## src/rtl/mips_pkg.sv

```systemverilog
// Shared MIPS core types: datapath widths, R-type funct codes, alu_op encodings.
// Pure declarations; no timing or backpressure of its own.
package mips_pkg;

    localparam int DATA_W     = 32;
    localparam int REG_ADDR_W = 5;

    localparam logic [5:0] FN_ADD = 6'b100000;
    localparam logic [5:0] FN_SUB = 6'b100010;
    localparam logic [5:0] FN_AND = 6'b100100;
    localparam logic [5:0] FN_OR  = 6'b100101;
    localparam logic [5:0] FN_XOR = 6'b100110;
    localparam logic [5:0] FN_NOR = 6'b100111;
    localparam logic [5:0] FN_SLT = 6'b101010;

    typedef enum logic [1:0] {
        ALU_ADD   = 2'b00,
        ALU_SUB   = 2'b01,
        ALU_FUNCT = 2'b10,
        ALU_SLT   = 2'b11
    } alu_op_e;

    typedef struct packed {
        logic valid;
        logic reg_write;
        logic mem_read;
        logic mem_write;
        logic mem_to_reg;
    } ex_ctrl_t;

    function automatic logic [5:0] alu_selection(input logic [1:0] alu_op, input logic [5:0] funct);
        case (alu_op)
            ALU_ADD:   return FN_ADD;
            ALU_SUB:   return FN_SUB;
            ALU_FUNCT: return funct;
            default:   return FN_SLT;
        endcase
    endfunction

    // True when writer index rd is a live source of the instruction (rt only counts without an immediate).
    function automatic logic reads_reg(input logic [REG_ADDR_W-1:0] rd, input logic [REG_ADDR_W-1:0] rs,
                                       input logic [REG_ADDR_W-1:0] rt, input logic alu_src);
        return (rd != '0) && ((rd == rs) || ((rd == rt) && !alu_src));
    endfunction

endpackage

```

## src/rtl/id_ex_stage_if.sv

```systemverilog
// ID/EX stage bus: decode inputs, writeback snoop ports and ALU-facing outputs.
// master = ID/pipeline side driving the stage, slave = the id_ex_stage itself.
interface id_ex_stage_if #(
    parameter int DATA_W     = 32,
    parameter int REG_ADDR_W = 5
);
    logic                  hold;
    logic                  flush;
    logic                  id_valid;
    logic [DATA_W-1:0]     id_rs_data;
    logic [DATA_W-1:0]     id_rt_data;
    logic [DATA_W-1:0]     id_imm;
    logic [REG_ADDR_W-1:0] id_rs;
    logic [REG_ADDR_W-1:0] id_rt;
    logic [REG_ADDR_W-1:0] id_rd;
    logic [5:0]            id_funct;
    logic [1:0]            id_alu_op;
    logic                  id_alu_src;
    logic                  id_reg_dst;
    logic                  id_reg_write;
    logic                  id_mem_read;
    logic                  id_mem_write;
    logic                  id_mem_to_reg;
    logic                  exmem_reg_write;
    logic [REG_ADDR_W-1:0] exmem_rd;
    logic [DATA_W-1:0]     exmem_result;
    logic                  memwb_reg_write;
    logic [REG_ADDR_W-1:0] memwb_rd;
    logic [DATA_W-1:0]     memwb_result;
    logic                  hazard_stall;
    logic                  ex_valid;
    logic [DATA_W-1:0]     op1;
    logic [DATA_W-1:0]     op2;
    logic [5:0]            selection;
    logic [DATA_W-1:0]     ex_store_data;
    logic [REG_ADDR_W-1:0] ex_dest;
    logic                  ex_reg_write;
    logic                  ex_mem_read;
    logic                  ex_mem_write;
    logic                  ex_mem_to_reg;

    modport master (
        output hold, flush, id_valid, id_rs_data, id_rt_data, id_imm, id_rs, id_rt, id_rd,
               id_funct, id_alu_op, id_alu_src, id_reg_dst, id_reg_write, id_mem_read,
               id_mem_write, id_mem_to_reg, exmem_reg_write, exmem_rd, exmem_result,
               memwb_reg_write, memwb_rd, memwb_result,
        input  hazard_stall, ex_valid, op1, op2, selection, ex_store_data, ex_dest,
               ex_reg_write, ex_mem_read, ex_mem_write, ex_mem_to_reg
    );

    modport slave (
        input  hold, flush, id_valid, id_rs_data, id_rt_data, id_imm, id_rs, id_rt, id_rd,
               id_funct, id_alu_op, id_alu_src, id_reg_dst, id_reg_write, id_mem_read,
               id_mem_write, id_mem_to_reg, exmem_reg_write, exmem_rd, exmem_result,
               memwb_reg_write, memwb_rd, memwb_result,
        output hazard_stall, ex_valid, op1, op2, selection, ex_store_data, ex_dest,
               ex_reg_write, ex_mem_read, ex_mem_write, ex_mem_to_reg
    );
endinterface

```

## src/rtl/id_ex_stage_fwd_mux.sv

```systemverilog
// 3:1 priority operand forwarding: EX/MEM writer, then MEM/WB writer, then register data.
// Purely combinational; no state, no backpressure.
module fwd_mux #(
    parameter int DATA_W     = 32,
    parameter int REG_ADDR_W = 5
) (
    input  logic [REG_ADDR_W-1:0] src,
    input  logic [DATA_W-1:0]     reg_data,
    input  logic                  exmem_we,
    input  logic [REG_ADDR_W-1:0] exmem_rd,
    input  logic [DATA_W-1:0]     exmem_result,
    input  logic                  memwb_we,
    input  logic [REG_ADDR_W-1:0] memwb_rd,
    input  logic [DATA_W-1:0]     memwb_result,
    output logic [DATA_W-1:0]     data
);
    always_comb begin
        data = reg_data;
        if (memwb_we && (memwb_rd == src) && (src != '0))
            data = memwb_result;
        if (exmem_we && (exmem_rd == src) && (src != '0))
            data = exmem_result;
    end
endmodule

```

## src/rtl/id_ex_stage.sv

```systemverilog
// ID/EX register + ALU selection decode + forwarding/hazard detect (FORWARDING_EN enables bypassing).
// Latency: one edge ID->EX; priority flush > hold > hazard bubble > load; op1/op2/hazard_stall combinational.
module id_ex_stage #(
    parameter int DATA_W     = 32,
    parameter int REG_ADDR_W = 5
) (
    input  logic         clk,
    input  logic         rst,
    id_ex_stage_if.slave bus
);
    import mips_pkg::*;

    ex_ctrl_t              ex_ctrl;
    logic                  ex_alu_src;
    logic [DATA_W-1:0]     ex_rs_data;
    logic [DATA_W-1:0]     ex_rt_data;
    logic [DATA_W-1:0]     ex_imm;
    logic [REG_ADDR_W-1:0] ex_rs;
    logic [REG_ADDR_W-1:0] ex_rt;
    logic [REG_ADDR_W-1:0] ex_dest;
    logic [5:0]            ex_sel;
    logic                  hazard_stall;
    logic                  exmem_fwd_we;
    logic                  memwb_fwd_we;
    logic [DATA_W-1:0]     rs_fwd;
    logic [DATA_W-1:0]     rt_fwd;

`ifdef FORWARDING_EN
    assign exmem_fwd_we = bus.exmem_reg_write;
    assign memwb_fwd_we = bus.memwb_reg_write;
    // Only a load in EX cannot be bypassed in time.
    assign hazard_stall = bus.id_valid & ex_ctrl.valid & ex_ctrl.mem_read &
                          reads_reg(ex_dest, bus.id_rs, bus.id_rt, bus.id_alu_src);
`else
    assign exmem_fwd_we = 1'b0;
    assign memwb_fwd_we = 1'b0;
    // MEM/WB is covered by write-before-read in the register file.
    assign hazard_stall = bus.id_valid &
                          ((ex_ctrl.valid & ex_ctrl.reg_write &
                            reads_reg(ex_dest, bus.id_rs, bus.id_rt, bus.id_alu_src)) |
                           (bus.exmem_reg_write &
                            reads_reg(bus.exmem_rd, bus.id_rs, bus.id_rt, bus.id_alu_src)));
`endif

    always_ff @(posedge clk or posedge rst) begin
        if (rst) begin
            ex_ctrl    <= '0;
            ex_alu_src <= 1'b0;
            ex_rs_data <= '0;
            ex_rt_data <= '0;
            ex_imm     <= '0;
            ex_rs      <= '0;
            ex_rt      <= '0;
            ex_dest    <= '0;
            ex_sel     <= FN_ADD;
        end else if (bus.flush) begin
            ex_ctrl <= '0;
        end else if (!bus.hold) begin
            if (hazard_stall) begin
                ex_ctrl <= '0;
            end else begin
                ex_ctrl    <= '{valid: bus.id_valid, reg_write: bus.id_reg_write,
                                mem_read: bus.id_mem_read, mem_write: bus.id_mem_write,
                                mem_to_reg: bus.id_mem_to_reg};
                ex_alu_src <= bus.id_alu_src;
                ex_rs_data <= bus.id_rs_data;
                ex_rt_data <= bus.id_rt_data;
                ex_imm     <= bus.id_imm;
                ex_rs      <= bus.id_rs;
                ex_rt      <= bus.id_rt;
                ex_dest    <= bus.id_reg_dst ? bus.id_rd : bus.id_rt;
                ex_sel     <= alu_selection(bus.id_alu_op, bus.id_funct);
            end
        end
    end

    fwd_mux #(.DATA_W(DATA_W), .REG_ADDR_W(REG_ADDR_W)) u_fwd_rs (
        .src(ex_rs), .reg_data(ex_rs_data),
        .exmem_we(exmem_fwd_we), .exmem_rd(bus.exmem_rd), .exmem_result(bus.exmem_result),
        .memwb_we(memwb_fwd_we), .memwb_rd(bus.memwb_rd), .memwb_result(bus.memwb_result),
        .data(rs_fwd)
    );

    fwd_mux #(.DATA_W(DATA_W), .REG_ADDR_W(REG_ADDR_W)) u_fwd_rt (
        .src(ex_rt), .reg_data(ex_rt_data),
        .exmem_we(exmem_fwd_we), .exmem_rd(bus.exmem_rd), .exmem_result(bus.exmem_result),
        .memwb_we(memwb_fwd_we), .memwb_rd(bus.memwb_rd), .memwb_result(bus.memwb_result),
        .data(rt_fwd)
    );

    assign bus.hazard_stall  = hazard_stall;
    assign bus.ex_valid      = ex_ctrl.valid;
    assign bus.ex_reg_write  = ex_ctrl.reg_write;
    assign bus.ex_mem_read   = ex_ctrl.mem_read;
    assign bus.ex_mem_write  = ex_ctrl.mem_write;
    assign bus.ex_mem_to_reg = ex_ctrl.mem_to_reg;
    assign bus.ex_dest       = ex_dest;
    assign bus.selection     = ex_sel;
    assign bus.op1           = rs_fwd;
    assign bus.op2           = ex_alu_src ? ex_imm : rt_fwd;
    assign bus.ex_store_data = rt_fwd;
endmodule

```

## src/flat_wrapper.sv

```systemverilog
// flat-port wrapper written by rule: the top's interface ports become plain ports
module id_ex_stage_flat import mips_pkg::*;
#(
    parameter int DATA_W     = 32,
    parameter int REG_ADDR_W = 5
)
  (clk, rst, bus_hold, bus_flush, bus_id_valid, bus_id_rs_data, bus_id_rt_data, bus_id_imm, bus_id_rs, bus_id_rt, bus_id_rd, bus_id_funct, bus_id_alu_op, bus_id_alu_src, bus_id_reg_dst, bus_id_reg_write, bus_id_mem_read, bus_id_mem_write, bus_id_mem_to_reg, bus_exmem_reg_write, bus_exmem_rd, bus_exmem_result, bus_memwb_reg_write, bus_memwb_rd, bus_memwb_result, bus_hazard_stall, bus_ex_valid, bus_op1, bus_op2, bus_selection, bus_ex_store_data, bus_ex_dest, bus_ex_reg_write, bus_ex_mem_read, bus_ex_mem_write, bus_ex_mem_to_reg);
  id_ex_stage_if #(.DATA_W(DATA_W), .REG_ADDR_W(REG_ADDR_W)) bus_i ();
  input  logic clk;
  input  logic rst;
  input wire logic [$bits(bus_i.hold)-1:0] bus_hold;
  input wire logic [$bits(bus_i.flush)-1:0] bus_flush;
  input wire logic [$bits(bus_i.id_valid)-1:0] bus_id_valid;
  input wire logic [$bits(bus_i.id_rs_data)-1:0] bus_id_rs_data;
  input wire logic [$bits(bus_i.id_rt_data)-1:0] bus_id_rt_data;
  input wire logic [$bits(bus_i.id_imm)-1:0] bus_id_imm;
  input wire logic [$bits(bus_i.id_rs)-1:0] bus_id_rs;
  input wire logic [$bits(bus_i.id_rt)-1:0] bus_id_rt;
  input wire logic [$bits(bus_i.id_rd)-1:0] bus_id_rd;
  input wire logic [$bits(bus_i.id_funct)-1:0] bus_id_funct;
  input wire logic [$bits(bus_i.id_alu_op)-1:0] bus_id_alu_op;
  input wire logic [$bits(bus_i.id_alu_src)-1:0] bus_id_alu_src;
  input wire logic [$bits(bus_i.id_reg_dst)-1:0] bus_id_reg_dst;
  input wire logic [$bits(bus_i.id_reg_write)-1:0] bus_id_reg_write;
  input wire logic [$bits(bus_i.id_mem_read)-1:0] bus_id_mem_read;
  input wire logic [$bits(bus_i.id_mem_write)-1:0] bus_id_mem_write;
  input wire logic [$bits(bus_i.id_mem_to_reg)-1:0] bus_id_mem_to_reg;
  input wire logic [$bits(bus_i.exmem_reg_write)-1:0] bus_exmem_reg_write;
  input wire logic [$bits(bus_i.exmem_rd)-1:0] bus_exmem_rd;
  input wire logic [$bits(bus_i.exmem_result)-1:0] bus_exmem_result;
  input wire logic [$bits(bus_i.memwb_reg_write)-1:0] bus_memwb_reg_write;
  input wire logic [$bits(bus_i.memwb_rd)-1:0] bus_memwb_rd;
  input wire logic [$bits(bus_i.memwb_result)-1:0] bus_memwb_result;
  output wire logic [$bits(bus_i.hazard_stall)-1:0] bus_hazard_stall;
  output wire logic [$bits(bus_i.ex_valid)-1:0] bus_ex_valid;
  output wire logic [$bits(bus_i.op1)-1:0] bus_op1;
  output wire logic [$bits(bus_i.op2)-1:0] bus_op2;
  output wire logic [$bits(bus_i.selection)-1:0] bus_selection;
  output wire logic [$bits(bus_i.ex_store_data)-1:0] bus_ex_store_data;
  output wire logic [$bits(bus_i.ex_dest)-1:0] bus_ex_dest;
  output wire logic [$bits(bus_i.ex_reg_write)-1:0] bus_ex_reg_write;
  output wire logic [$bits(bus_i.ex_mem_read)-1:0] bus_ex_mem_read;
  output wire logic [$bits(bus_i.ex_mem_write)-1:0] bus_ex_mem_write;
  output wire logic [$bits(bus_i.ex_mem_to_reg)-1:0] bus_ex_mem_to_reg;
  assign bus_i.hold = bus_hold;
  assign bus_i.flush = bus_flush;
  assign bus_i.id_valid = bus_id_valid;
  assign bus_i.id_rs_data = bus_id_rs_data;
  assign bus_i.id_rt_data = bus_id_rt_data;
  assign bus_i.id_imm = bus_id_imm;
  assign bus_i.id_rs = bus_id_rs;
  assign bus_i.id_rt = bus_id_rt;
  assign bus_i.id_rd = bus_id_rd;
  assign bus_i.id_funct = bus_id_funct;
  assign bus_i.id_alu_op = bus_id_alu_op;
  assign bus_i.id_alu_src = bus_id_alu_src;
  assign bus_i.id_reg_dst = bus_id_reg_dst;
  assign bus_i.id_reg_write = bus_id_reg_write;
  assign bus_i.id_mem_read = bus_id_mem_read;
  assign bus_i.id_mem_write = bus_id_mem_write;
  assign bus_i.id_mem_to_reg = bus_id_mem_to_reg;
  assign bus_i.exmem_reg_write = bus_exmem_reg_write;
  assign bus_i.exmem_rd = bus_exmem_rd;
  assign bus_i.exmem_result = bus_exmem_result;
  assign bus_i.memwb_reg_write = bus_memwb_reg_write;
  assign bus_i.memwb_rd = bus_memwb_rd;
  assign bus_i.memwb_result = bus_memwb_result;
  assign bus_hazard_stall = bus_i.hazard_stall;
  assign bus_ex_valid = bus_i.ex_valid;
  assign bus_op1 = bus_i.op1;
  assign bus_op2 = bus_i.op2;
  assign bus_selection = bus_i.selection;
  assign bus_ex_store_data = bus_i.ex_store_data;
  assign bus_ex_dest = bus_i.ex_dest;
  assign bus_ex_reg_write = bus_i.ex_reg_write;
  assign bus_ex_mem_read = bus_i.ex_mem_read;
  assign bus_ex_mem_write = bus_i.ex_mem_write;
  assign bus_ex_mem_to_reg = bus_i.ex_mem_to_reg;
  id_ex_stage #(.DATA_W(DATA_W), .REG_ADDR_W(REG_ADDR_W)) u_core (.clk(clk), .rst(rst), .bus(bus_i));
endmodule
```

## config.mk

```make
export PLATFORM = ihp-sg13g2
export DESIGN_NAME = id_ex_stage_flat
export DESIGN_NICKNAME = d
export VERILOG_FILES = /design/src/rtl/mips_pkg.sv /design/src/rtl/id_ex_stage_if.sv /design/src/rtl/id_ex_stage_fwd_mux.sv /design/src/rtl/id_ex_stage.sv /design/src/flat_wrapper.sv
export SDC_FILE = /design/constraint.sdc
export NUM_CORES = 1
export LEC_CHECK = 0
export ABC_AREA = 1
export CORE_ASPECT_RATIO = 1.5
export CORE_UTILIZATION = 35
export CTS_BUF_LIST = sg13g2_buf_16
export CTS_CLUSTER_DIAMETER = 100
export DETAILED_ROUTE_END_ITERATION = 10
export DONT_BUFFER_PORTS = 1
export HOLD_SLACK_MARGIN = 0.1
export PLACE_DENSITY = 0.57
export SETUP_SLACK_MARGIN = 0.02
export SLEW_MARGIN = 10
export SYNTH_ARGS = -nofsm -noshare
export SYNTH_HDL_FRONTEND = slang
export SYNTH_SLANG_ARGS = --single-unit
export TNS_END_PERCENT = 20
```

## constraint.sdc

```tcl
create_clock -name clk -period 3.35 [get_ports clk]
set_input_delay 0.335 -clock clk [delete_from_list [all_inputs] [get_ports clk]]
set_output_delay 0.335 -clock clk [all_outputs]
set_load 0.02 [all_outputs]
```

==> summary.txt, run 1 <==
Run status
  • Status: finished, violations left
  • Failing checks: fanout limit

Finish
  • Finished Cell Area: 12500 sq um
  • # fillers: 1712
  • P&R area growth vs syn: 21.3%
  • ANT cells: 0
  • Nets: 893
  • Cell Count, Final, Fillers Out: 700
  • Regs by FF count: u_core.ex_imm x32, u_core.ex_rs_data x32, u_core.ex_rt_data x32
  • Util after Layout: 43.1%
  • Share of cells above drive strength 1: 11.6%

Timing
  • Worst Tran Pin Value: 0.563 ns
  • Setup ws final: 1.30 ns
  • Max-fanout violation count: 1
  • Setup TNS: 0 ns
  • Clock Skews: 0.00429 ns
  • WHS: 0.162 ns
  • Final hold vios: 0
  • Post-layout min period: 2.05 ns
  • Setup violators final: 0
  • RSZ-0062 raised after global routing: false
  • Max Fclk: 0.489 GHz
  • Max Transition Viols Final: 0
  • Tcrit/Tclk final: 61.1%
  • Relative slew slack: 77.6%

Logic synthesis
  • Most frequent cell after synthesis: nand2_1
  • Synth top area share: 53.7%
  • Sequential fraction of the synthesis area: 53.7%
  • Syn. warnings: 1
  • Biggest area consumer among synthesized cells: dfrbpq_1
  • Top_reg_cell synth: dfrbpq_1
  • Synth unique cells: 26
  • Synth top cells by count: nand2_1, dfrbpq_1, nand3_1, mux2_1, nand2_2
  • Cells after Synth: 603
  • Post-Syn Area per Cell: 17.1 sq um
  • Synth top area cells: dfrbpq_1, nand2_1, nand3_1, mux2_1, nand2_2
  • Syn nets: 809
  • Mapped cell area: 10300 sq um
  • Flops & latches, synth: 113

Placement
  • Post-place setup slack: 1.32 ns
  • Cell Area, Placed: 10200 sq um
  • IO Port Bufs: 0
  • GPL Wtd Cong: 0.605
  • Post-DP HPWL: 19800 microns
  • Inst Count DP: 636

Routing
  • Metal3 WL: 11100 microns
  • Antenna viol nets, final: 0
  • Via count: 4367
  • Wire length per cell: 35.5 microns
  • Metal4 WL: 329 microns
  • DR iter-0 viols: 194
  • DRC: 0
  • Total routed wirelength: 24900 microns
  • DRT Metal2 WL: 13400 microns
  • Max layer used: Metal5
  • Drt via density: 6.24
  • 1st-pass router iterations: 4

Hold path
  • Hold path start: bus_id_valid
  • WHS Endpoint: u_core.bus.ex_valid
  • Hold Path Class: input pin to register
  • WHS Path Cells: 2

Clocking
  • H-tree depth: 5
  • CTS hold repair buffers: 0
  • Skew-Pair Late Insertion Delay: 0.28 ns
  • Clk slew on worst S/H paths: 0.02 ns
  • Setup Fix Bufs, Post-CTS: 0
  • Clock sink count: 113
  • Post-CTS Resized: 0
  • Clock root buffer: buf_16
  • Total CTS buffers: 49
  • CTS tree: built
  • Deepest clock path buffer count: 3

Floorplanning
  • Die Area: 42900 sq um
  • IO Pins: 319
  • Core Rows: 55
  • Starting Density: 35.5%
  • Core Region: 29000 sq um
  • Height of the chip: 245 microns
  • Die W: 175 microns
  • Well-Tap Cells: 0

Run
  • Max-cap viol count: 0

Global routing
  • Largest net degree at the start of global routing: 17
  • Vias in the first global route: 4596
  • First-pass GRT wire length: 37100 microns
  • GRT Total Usage: 7.80%
  • GR Overflow Total: 0
  • Initial antenna violation count: 0

Power and ir drop
  • Sw frac: 19.4%
  • VDD IR max: 0.00736 V
  • Clock group share of total power: 52.6%
  • Combinational power share: 6.1%
  • Sw Pwr: 1.03 mW
  • Reg power frac: 41.3%
  • Leak Pwr: 1130 nW
  • Tot Pwr: 5.32 mW
  • P_int: 4.29 mW
  • PwrDens: 425 nW/um^2

Setup path
  • CP Launch Type: register
  • Critical-path cell list: xor2_1, nor2_1, nand2_1, nand2_1, nand2_2, nand2_2, nand2_2, buf_1, buf_1, buf_1, buf_1, buf_1, nand3_1, nand2_1
  • CP bufs+invs: 5
  • Crit-path max cell delay: 0.31 ns
  • Critical path required time: 3.51 ns
  • Delay-heaviest family, CP: buffers and inverters
  • R2R setup slack: 1.30 ns
  • Crit Reg-Reg Startpoint: u_core.bus.ex_dest[1]
  • Reg2Reg Depth: 14
  • Arr. time, crit path: 2.20 ns
  • Crit path max-delay cell type: dfrbpq_1
  • Critical Setup Path Class: register to register
  • Most frequent CP cell: buf_1
  • CP Capture Type: register
  • FF-to-FF End: u_core.ex_rt_data[16]
  • Crit Path Max Fanout: 8
==> layout by cell type (no fill, tap or decap) <==
master	instances
xor2_1	5
a21oi_1	2
and3_1	3
nand2b_1	1
nor2_1	5
nor2b_1	2
o21ai_1	1
a21o_1	1
xnor2_1	13
nand2_2	26
buf_1	76
nand3_1	113
nor2b_2	1
nor4_1	2
buf_16	49
nor2_2	2
a21oi_2	1
nor3_1	2
mux2_1	36
nand2_1	222
dfrbpq_1	113
inv_1	22
inv_2	2
==> power by group through the flow <==
| stage | logic, mW | clock network (mW) | registers, mW |
|---|---|---|---|
| finish | 0.326 | 2.80 | 2.20 |
| global route | 0.364 | 2.90 | 2.21 |
| CTS | 0.331 | 2.82 | 2.20 |
| detailed placement | 0.329 | 0 | 2.21 |
| global placement | 0.322 | 0 | 2.21 |
| floorplan | 0.284 | 0 | 2.17 |
==> routing by layer <==
| layer | GRT usage [%] | up-vias |
|---|---|---|
| Metal1 | - | 2239 |
| Metal2 | 19.7 | 2047 |
| Metal3 | 12.1 | 75 |
| Metal4 | 0.155 | 6 |
| Metal5 | 0 | - |
==> cell type report <==
| type | instances | area, sq um | share of cell area (%) |
|---|---|---|---|
| Sequential cell | 113 | 5540 | 44.3 |
| Multi-Input combinational cell | 438 | 4060 | 32.5 |
| Clock buffer | 49 | 2220 | 17.8 |
| Timing Repair Buffer | 76 | 552 | 4.41 |
| Clock inverter | 15 | 81.6 | 0.653 |
| Inverter | 9 | 52.6 | 0.421 |
==> cell families after synthesis <==
family	count (synthesis)	share of synthesized area [%]
XOR/XNOR	18	2.53
AO/OA/AOI/OAI	5	0.528
AND/OR/NAND/NOR	379	30.0
multiplexers	36	6.34
flip-flops	113	53.7
buffers and inverters	52	6.88
==> worst reg2reg max path: cells and delay by family (launching register included) <==
kind	cells	stage delay (ns)
xor+xnor	1	0.17
buf+inv	5	0.99
flops	1	0.31
simple gates	8	0.48
==> worst max path at each step <==
stage / start / to / cells past startpoint
final: u_core.bus.ex_dest[1] / u_core.ex_rt_data[16] / 14
after global routing: u_core.bus.ex_dest[1] / u_core.ex_rt_data[16] / 14
after CTS: u_core.bus.ex_dest[1] / u_core.ex_rt_data[16] / 14
after detailed placement: u_core.bus.ex_dest[1] / u_core.ex_rt_data[13] / 14
after global placement: u_core.bus.ex_dest[2] / u_core.ex_imm[17] / 14
after floorplan: rst / u_core.bus.ex_dest[0] / 1
Note: power is estimated with default switching activity, not from simulation.
==> inputs of run 2 (changes only) <==
Clock period 3.35 ns to 2.1 ns, I/O delays scaled along.
==> summary.txt, run 2 (synthesis results as in run 1) <==
Routing
  • Via count: 4919 (+13%)
  • Metal4 WL: 932 microns (+180%)
  • 1st-pass router iterations: 5 (+1)
  • DRT Metal2 WL: 14200 microns (+6.5%)
  • DR iter-0 viols: 272 (+40%)
  • Wire length per cell: 32.5 microns (-8.5%)
  • Metal3 WL: 11200 microns (+0.99%)
  • Drt via density: 6.04 (-3.1%)
  • DRC: 0 (unchanged)
  • Total routed wirelength: 26400 microns (+6.4%)
  • Antenna viol nets, final: 0 (unchanged)

Finish
  • Share of cells above drive strength 1: 10.9% (-0.64 points)
  • Nets: 1007 (+13%)
  • Regs by FF count: u_core.ex_imm x32, u_core.ex_rs_data x32, u_core.ex_rt_data x32
  • ANT cells: 0 (unchanged)
  • Commonest non-fill, non-tap cell in the layout: nand2_1
  • Most frequent cells in the layout: nand2_1, nand3_1, dfrbpq_1, dlygate4sd3_1, buf_1
  • P&R area growth vs syn: 39.2%

Timing
  • Final hold vios: 0 (unchanged)
  • Max Fclk: 0.521 GHz (+6.6%)
  • Setup violators final: 0 (unchanged)
  • Tcrit/Tclk final: 91.4% (+30 points)
  • Setup TNS: 0 ns (unchanged)
  • Relative slew slack: 89.3% (+12 points)
  • Max Transition Viols Final: 0 (unchanged)
  • Post-layout min period: 1.92 ns (-0.127 ns)
  • Max-fanout violation count: 1 (unchanged)
  • Setup ws final: 0.181 ns (-1.12 ns)
  • Worst Tran Pin Value: 0.269 ns (-0.294 ns)
  • Clock Skews: 0.00426 ns (-0.0000317 ns)
  • RSZ-0062 raised after global routing: false

Global routing
  • GR Overflow Total: 0 (unchanged)
  • Vias in the first global route: 5112 (+11%)
  • Initial antenna violation count: 0 (unchanged)
  • Largest net degree at the start of global routing: 17 (unchanged)
  • Grt Metal3 use: 12.2% (+0.048 points)
  • GR Util Metal4: 0.280% (+0.12 points)
  • GR peak layer: Metal2
  • First-pass GRT wire length: 39700 microns (+7.1%)
  • GRT Total Usage: 8.28% (+0.48 points)
  • Grt Metal2 use: 21.7% (+2.0 points)

Setup path
  • Arr. time, crit path: 2.07 ns (-0.13 ns)
  • CP Capture Type: register
  • Crit Path Max Fanout: 8 (unchanged)
  • Worst setup path startpoint: u_core.bus.ex_dest[4]
  • Critical path required time: 2.26 ns (-1.25 ns)
  • Crit Reg-Reg Startpoint: u_core.bus.ex_dest[4]
  • Critical Setup Path Class: register to register
  • CP Launch Type: register

Floorplanning
  • Core Rows: 55 (unchanged)
  • IO Pins: 319 (unchanged)
  • Height of the chip: 245 microns (unchanged)
  • Starting Density: 35.5% (unchanged)
  • Die W: 175 microns (unchanged)
  • Core Region: 29000 sq um (unchanged)
  • Well-Tap Cells: 0 (unchanged)
  • Die Area: 42900 sq um (unchanged)

Power and ir drop
  • Clock group share of total power: 51.7% (-0.9 points)
  • PwrDens: 601 nW/um^2 (+41%)
  • Sw Pwr: 1.67 mW (+63%)
  • Sw frac: 19.4% (+0.035 points)
  • Combinational power share: 7.7% (+1.6 points)
  • Tot Pwr: 8.63 mW (+62%)
  • VDD IR max: 0.0245 V (+230%)
  • Reg power frac: 40.6% (-0.7 points)
  • Leak Pwr: 1060 nW (-6.6%)
  • P_int: 6.95 mW (+62%)

Clocking
  • Total CTS buffers: 49 (unchanged)
  • Post-CTS Resized: 0 (unchanged)
  • Skew-Pair Late Insertion Delay: 0.28 ns (about the same)
  • CTS tree: built
  • Clk slew on worst S/H paths: 0.02 ns (about the same)
  • Deepest clock path buffer count: 3 (unchanged)
  • H-tree depth: 5 (unchanged)
  • Clock root buffer: buf_16
  • CTS hold repair buffers: 109 (+109)
  • Clock sink count: 113 (unchanged)
  • Setup Fix Bufs, Post-CTS: 0 (unchanged)

Run status
  • Status: finished, violations left
  • Failing checks: fanout limit

Placement
  • IO Port Bufs: 0 (unchanged)
  • GPL Wtd Cong: 0.609 (+0.59%)
  • Post-place setup slack: 0.299 ns (-1.02 ns)
  • Post-DP HPWL: 19700 microns (-0.84%)

Hold path
  • Hold Path Class: input pin to register
  • Hold path start: bus_id_funct[4]

Run
  • Max-cap viol count: 0 (unchanged)
[run 2: cell count changes in the layout (fill, tap and decap cells not counted)]
| cell | change |
|---|---|
| buf_2 | +6 |
| inv_1 | -1 |
| buf_1 | -2 |
| buf_8 | +1 |
| inv_2 | +1 |
| dlygate4sd3_1 | +109 |
[run 2: per-layer routing]
layer | part of all wire [%] | vias up
Metal1 | - | 2470
Metal2 | 54 | 2304
Metal3 | 43 | 143
Metal4 | 3.5 | 2
Metal5 | 0.034 | -
[run 2: metrics by stage]
step / std cells / util (%) / hold slack [ns] / area (sq um)
floorplan: 603 / - / 0.265 / 10300
global placement: 641 / 35.4 / 0.276 / 10300
detailed placement: 641 / 35.4 / 0.279 / 10300
CTS: 814 / 49.4 / 0.100 / 14400
global route: 814 / 49.4 / 0.106 / 14400
finish: 814 / 49.4 / 0.122 / 14400
[run 2: power by group through the flow]
| stage | sequential [mW] | clock [mW] | combinational, mW |
|---|---|---|---|
| after floorplan | 3.45 | 0 | 0.453 |
| after global placement | 3.52 | 0 | 0.519 |
| after global routing | 3.53 | 4.63 | 0.730 |
| after detailed placement | 3.52 | 0 | 0.533 |
| after CTS | 3.51 | 4.50 | 0.665 |
| final | 3.50 | 4.46 | 0.663 |
[run 2: worst max-delay path, stage by stage, from the launching register on]
cell and delay [ns]:
dfrbpq_1 0.33, xnor2_1 0.16, nand2_1 0.09, nor2_2 0.07, nand2_2 0.04, nand2_1 0.04, nand2_2 0.05, nand2_2 0.04
nand2_2 0.14, buf_1 0.18, buf_1 0.17, nand3_1 0.06, nand2_1 0.05, dlygate4sd3_1 0.38
[run 2: final cells by class]
cell class / count / area, sq um
multi-input cells: 438 / 4060
repair buffers: 190 / 2400
clock inverters: 15 / 81.6
inverters: 9 / 54.4
flip-flops and latches: 113 / 5540
fillers: 1596 / 14700
clock buffers: 49 / 2220
[run 2: worst paths after layout]
kind                                                end  slack, ns  cells past startpoint
worst max-delay path            u_core.bus.ex_reg_write       0.18                     13
worst min-delay path            u_core.bus.selection[4]       0.12                      3
worst max register to register  u_core.bus.ex_reg_write       0.18                     13
worst min register to register         u_core.ex_imm[3]       0.29                      2
max in group asynchronous         u_core.ex_rt_data[14]       1.40                      3
min in group asynchronous          u_core.ex_rs_data[1]       0.15                      1
==> inputs of run 3 (changes only) <==
Settings changed: CTS_BUF_LIST sg13g2_buf_16 to sg13g2_buf_8.
==> summary.txt, run 3 (synthesis results as in run 1) <==
Run status
  • Status: finished, violations left
  • Failing checks: fanout limit

Timing
  • Setup violators final: 0 (unchanged)
  • Post-layout min period: 1.90 ns (-0.0228 ns)
  • Setup TNS: 0 ns (unchanged)
  • Clock Skews: 0.00307 ns (-0.00119 ns)
  • RSZ-0062 raised after global routing: false
  • Max Fclk: 0.527 GHz (+1.2%)
  • Max-fanout violation count: 1 (unchanged)
  • Final hold vios: 0 (unchanged)
  • Relative slew slack: 89.2% (about the same)
  • WHS: 0.118 ns (-0.00368 ns)
  • Worst Tran Pin Value: 0.270 ns (+0.00116 ns)
  • Max Transition Viols Final: 0 (unchanged)
  • Tcrit/Tclk final: 90.3% (-1.1 points)

Routing
  • Via count: 4922 (+0.061%)
  • 1st-pass router iterations: 4 (-1)
  • Antenna viol nets, final: 0 (unchanged)
  • Wire length per cell: 31.8 microns (-1.9%)
  • Total routed wirelength: 26100 microns (-1.3%)
  • DR iter-0 viols: 249 (-8.5%)
  • DRC: 0 (unchanged)
  • Drt via density: 6.01 (-0.55%)

Global routing
  • Initial antenna violation count: 0 (unchanged)
  • GR Util Metal4: 0.176% (-0.10 points)
  • GR peak layer: Metal2
  • First-pass GRT wire length: 39000 microns (-1.7%)
  • GR Overflow Total: 0 (unchanged)
  • Largest net degree at the start of global routing: 17 (unchanged)
  • GRT Total Usage: 8.11% (-0.17 points)
  • Vias in the first global route: 5059 (-1.0%)
  • Grt Metal2 use: 21.3% (-0.39 points)
  • Grt Metal3 use: 12.0% (-0.21 points)

Floorplanning
  • IO Pins: 319 (unchanged)
  • Height of the chip: 245 microns (unchanged)
  • Die Area: 42900 sq um (unchanged)
  • Die W: 175 microns (unchanged)
  • Core Region: 29000 sq um (unchanged)
  • Well-Tap Cells: 0 (unchanged)
  • Core Rows: 55 (unchanged)
  • Starting Density: 35.5% (unchanged)

Setup path
  • Arr. time, crit path: 2.07 ns (about the same)
  • FF-to-FF End: u_core.bus.ex_mem_read
  • Crit Reg-Reg Startpoint: u_core.bus.ex_dest[0]
  • Critical Setup Path Class: register to register
  • CP Launch Type: register
  • Worst setup path startpoint: u_core.bus.ex_dest[0]
  • Reg2Reg Depth: 13 (unchanged)
  • CP Capture Type: register
  • R2R setup slack: 0.20 ns (+0.02 ns)
  • CP endpoint: u_core.bus.ex_mem_read
  • Critical path required time: 2.27 ns (about the same)
  • Crit Path Max Fanout: 8 (unchanged)

Placement
  • GPL Wtd Cong: 0.609 (unchanged)
  • Post-DP HPWL: 19700 microns (unchanged)
  • IO Port Bufs: 0 (unchanged)

Clocking
  • Skew-Pair Late Insertion Delay: 0.29 ns (about the same)
  • Clock root buffer: buf_8
  • Total CTS buffers: 49 (unchanged)
  • CTS tree: built
  • Deepest clock path buffer count: 3 (unchanged)
  • Clock sink count: 113 (unchanged)
  • Clk slew on worst S/H paths: 0.02 ns (about the same)
  • H-tree depth: 5 (unchanged)

Finish
  • # fillers: 1681 (+5.3%)
  • Commonest non-fill, non-tap cell in the layout: nand2_1
  • Share of cells above drive strength 1: 11.0% (+0.055 points)
  • P&R area growth vs syn: 29.7%
  • Area of the multi-input gates: 4060 sq um (unchanged)
  • Nets: 1012 (+0.50%)
  • FF/Latch Area: 5540 sq um (about the same)
  • ANT cells: 0 (unchanged)
  • Most frequent cells in the layout: nand2_1, dlygate4sd3_1, nand3_1, dfrbpq_1, buf_1
  • Regs by FF count: u_core.ex_imm x32, u_core.ex_rs_data x32, u_core.ex_rt_data x32

Hold path
  • Hold Path Class: input pin to register

Power and ir drop
  • PwrDens: 499 nW/um^2 (-17%)
  • VDD IR max: 0.00799 V (-67%)
  • Tot Pwr: 6.67 mW (-23%)
  • Leak Pwr: 1080 nW (+2.6%)

Run
  • Max-cap viol count: 0 (unchanged)
## run 3: layout make-up
| class | count | area share [%] |
|---|---|---|
| flip-flops and latches | 113 | 41.4 |
| multi-input cells | 438 | 30.4 |
| repair buffers | 195 | 18.5 |
| clock buffers | 49 | 8.64 |
| clock inverters | 15 | 0.611 |
| inverters | 9 | 0.407 |
## run 3: worst min-delay path by stage
stage | end | slack, ns | startpoint | cells after the start
floorplan | u_core.ex_imm[0] | 0.26 | u_core.ex_imm[0] | 2
global placement | u_core.ex_imm[8] | 0.28 | u_core.ex_imm[8] | 2
detailed placement | u_core.bus.selection[5] | 0.28 | u_core.bus.selection[5] | 2
CTS | u_core.bus.selection[2] | 0.10 | bus_id_funct[2] | 3
global route | u_core.bus.selection[2] | 0.11 | bus_id_funct[2] | 3
finish | u_core.bus.selection[2] | 0.12 | bus_id_funct[2] | 3
## run 3: per-stage QoR
| step | instances | instance area, sq um | worst slack (ns) | utilization [%] |
|---|---|---|---|---|
| 3_3_place_gp | 641 | 10300 | 0.309 | 35.4 |
| 5_1_grt | 819 | 13400 | 0.0347 | 46.0 |
| 6_report | 819 | 13400 | 0.204 | 46.0 |
| 4_1_cts | 819 | 13400 | 0.183 | 46.0 |
| 2_1_floorplan | 603 | 10300 | 0.692 | - |
| 3_5_place_dp | 641 | 10300 | 0.299 | 35.4 |
## run 3: metal layers
metal | up-vias | wire, microns
Metal1 | 2474 | -
Metal2 | 2322 | 14200
Metal3 | 126 | 11200
Metal4 | 0 | 748
Metal5 | - | 0
## run 3: worst max-delay path: stages (launching register included)
cell	delay [ns]
dfrbpq_1	0.31
xnor2_1	0.14
nand2_1	0.08
nor2_2	0.07
nand2_1	0.05
nand2_1	0.05
nand2_2	0.05
nand2_2	0.04
nand2_2	0.14
buf_1	0.19
buf_1	0.17
nand3_1	0.07
nand2_1	0.05
dlygate4sd3_1	0.37
## run 3: what timing repair did
item                                    4_1_cts  5_1_grt
hold buffers                                114        0
endpoints found under the setup margin        0        1
setup buffers                                 0        0
gates resized for setup                       0        1
hold endpoints to repair                    108        0
## run 3: where the power goes
| part | total [mW] | internal (mW) | switching (mW) |
|---|---|---|---|
| Sequential | 3.50 | 3.23 | 0.268 |
| Clock | 2.50 | 1.72 | 0.781 |
| Combinational | 0.666 | 0.331 | 0.335 |
| Total | 6.67 | 5.29 | 1.38 |
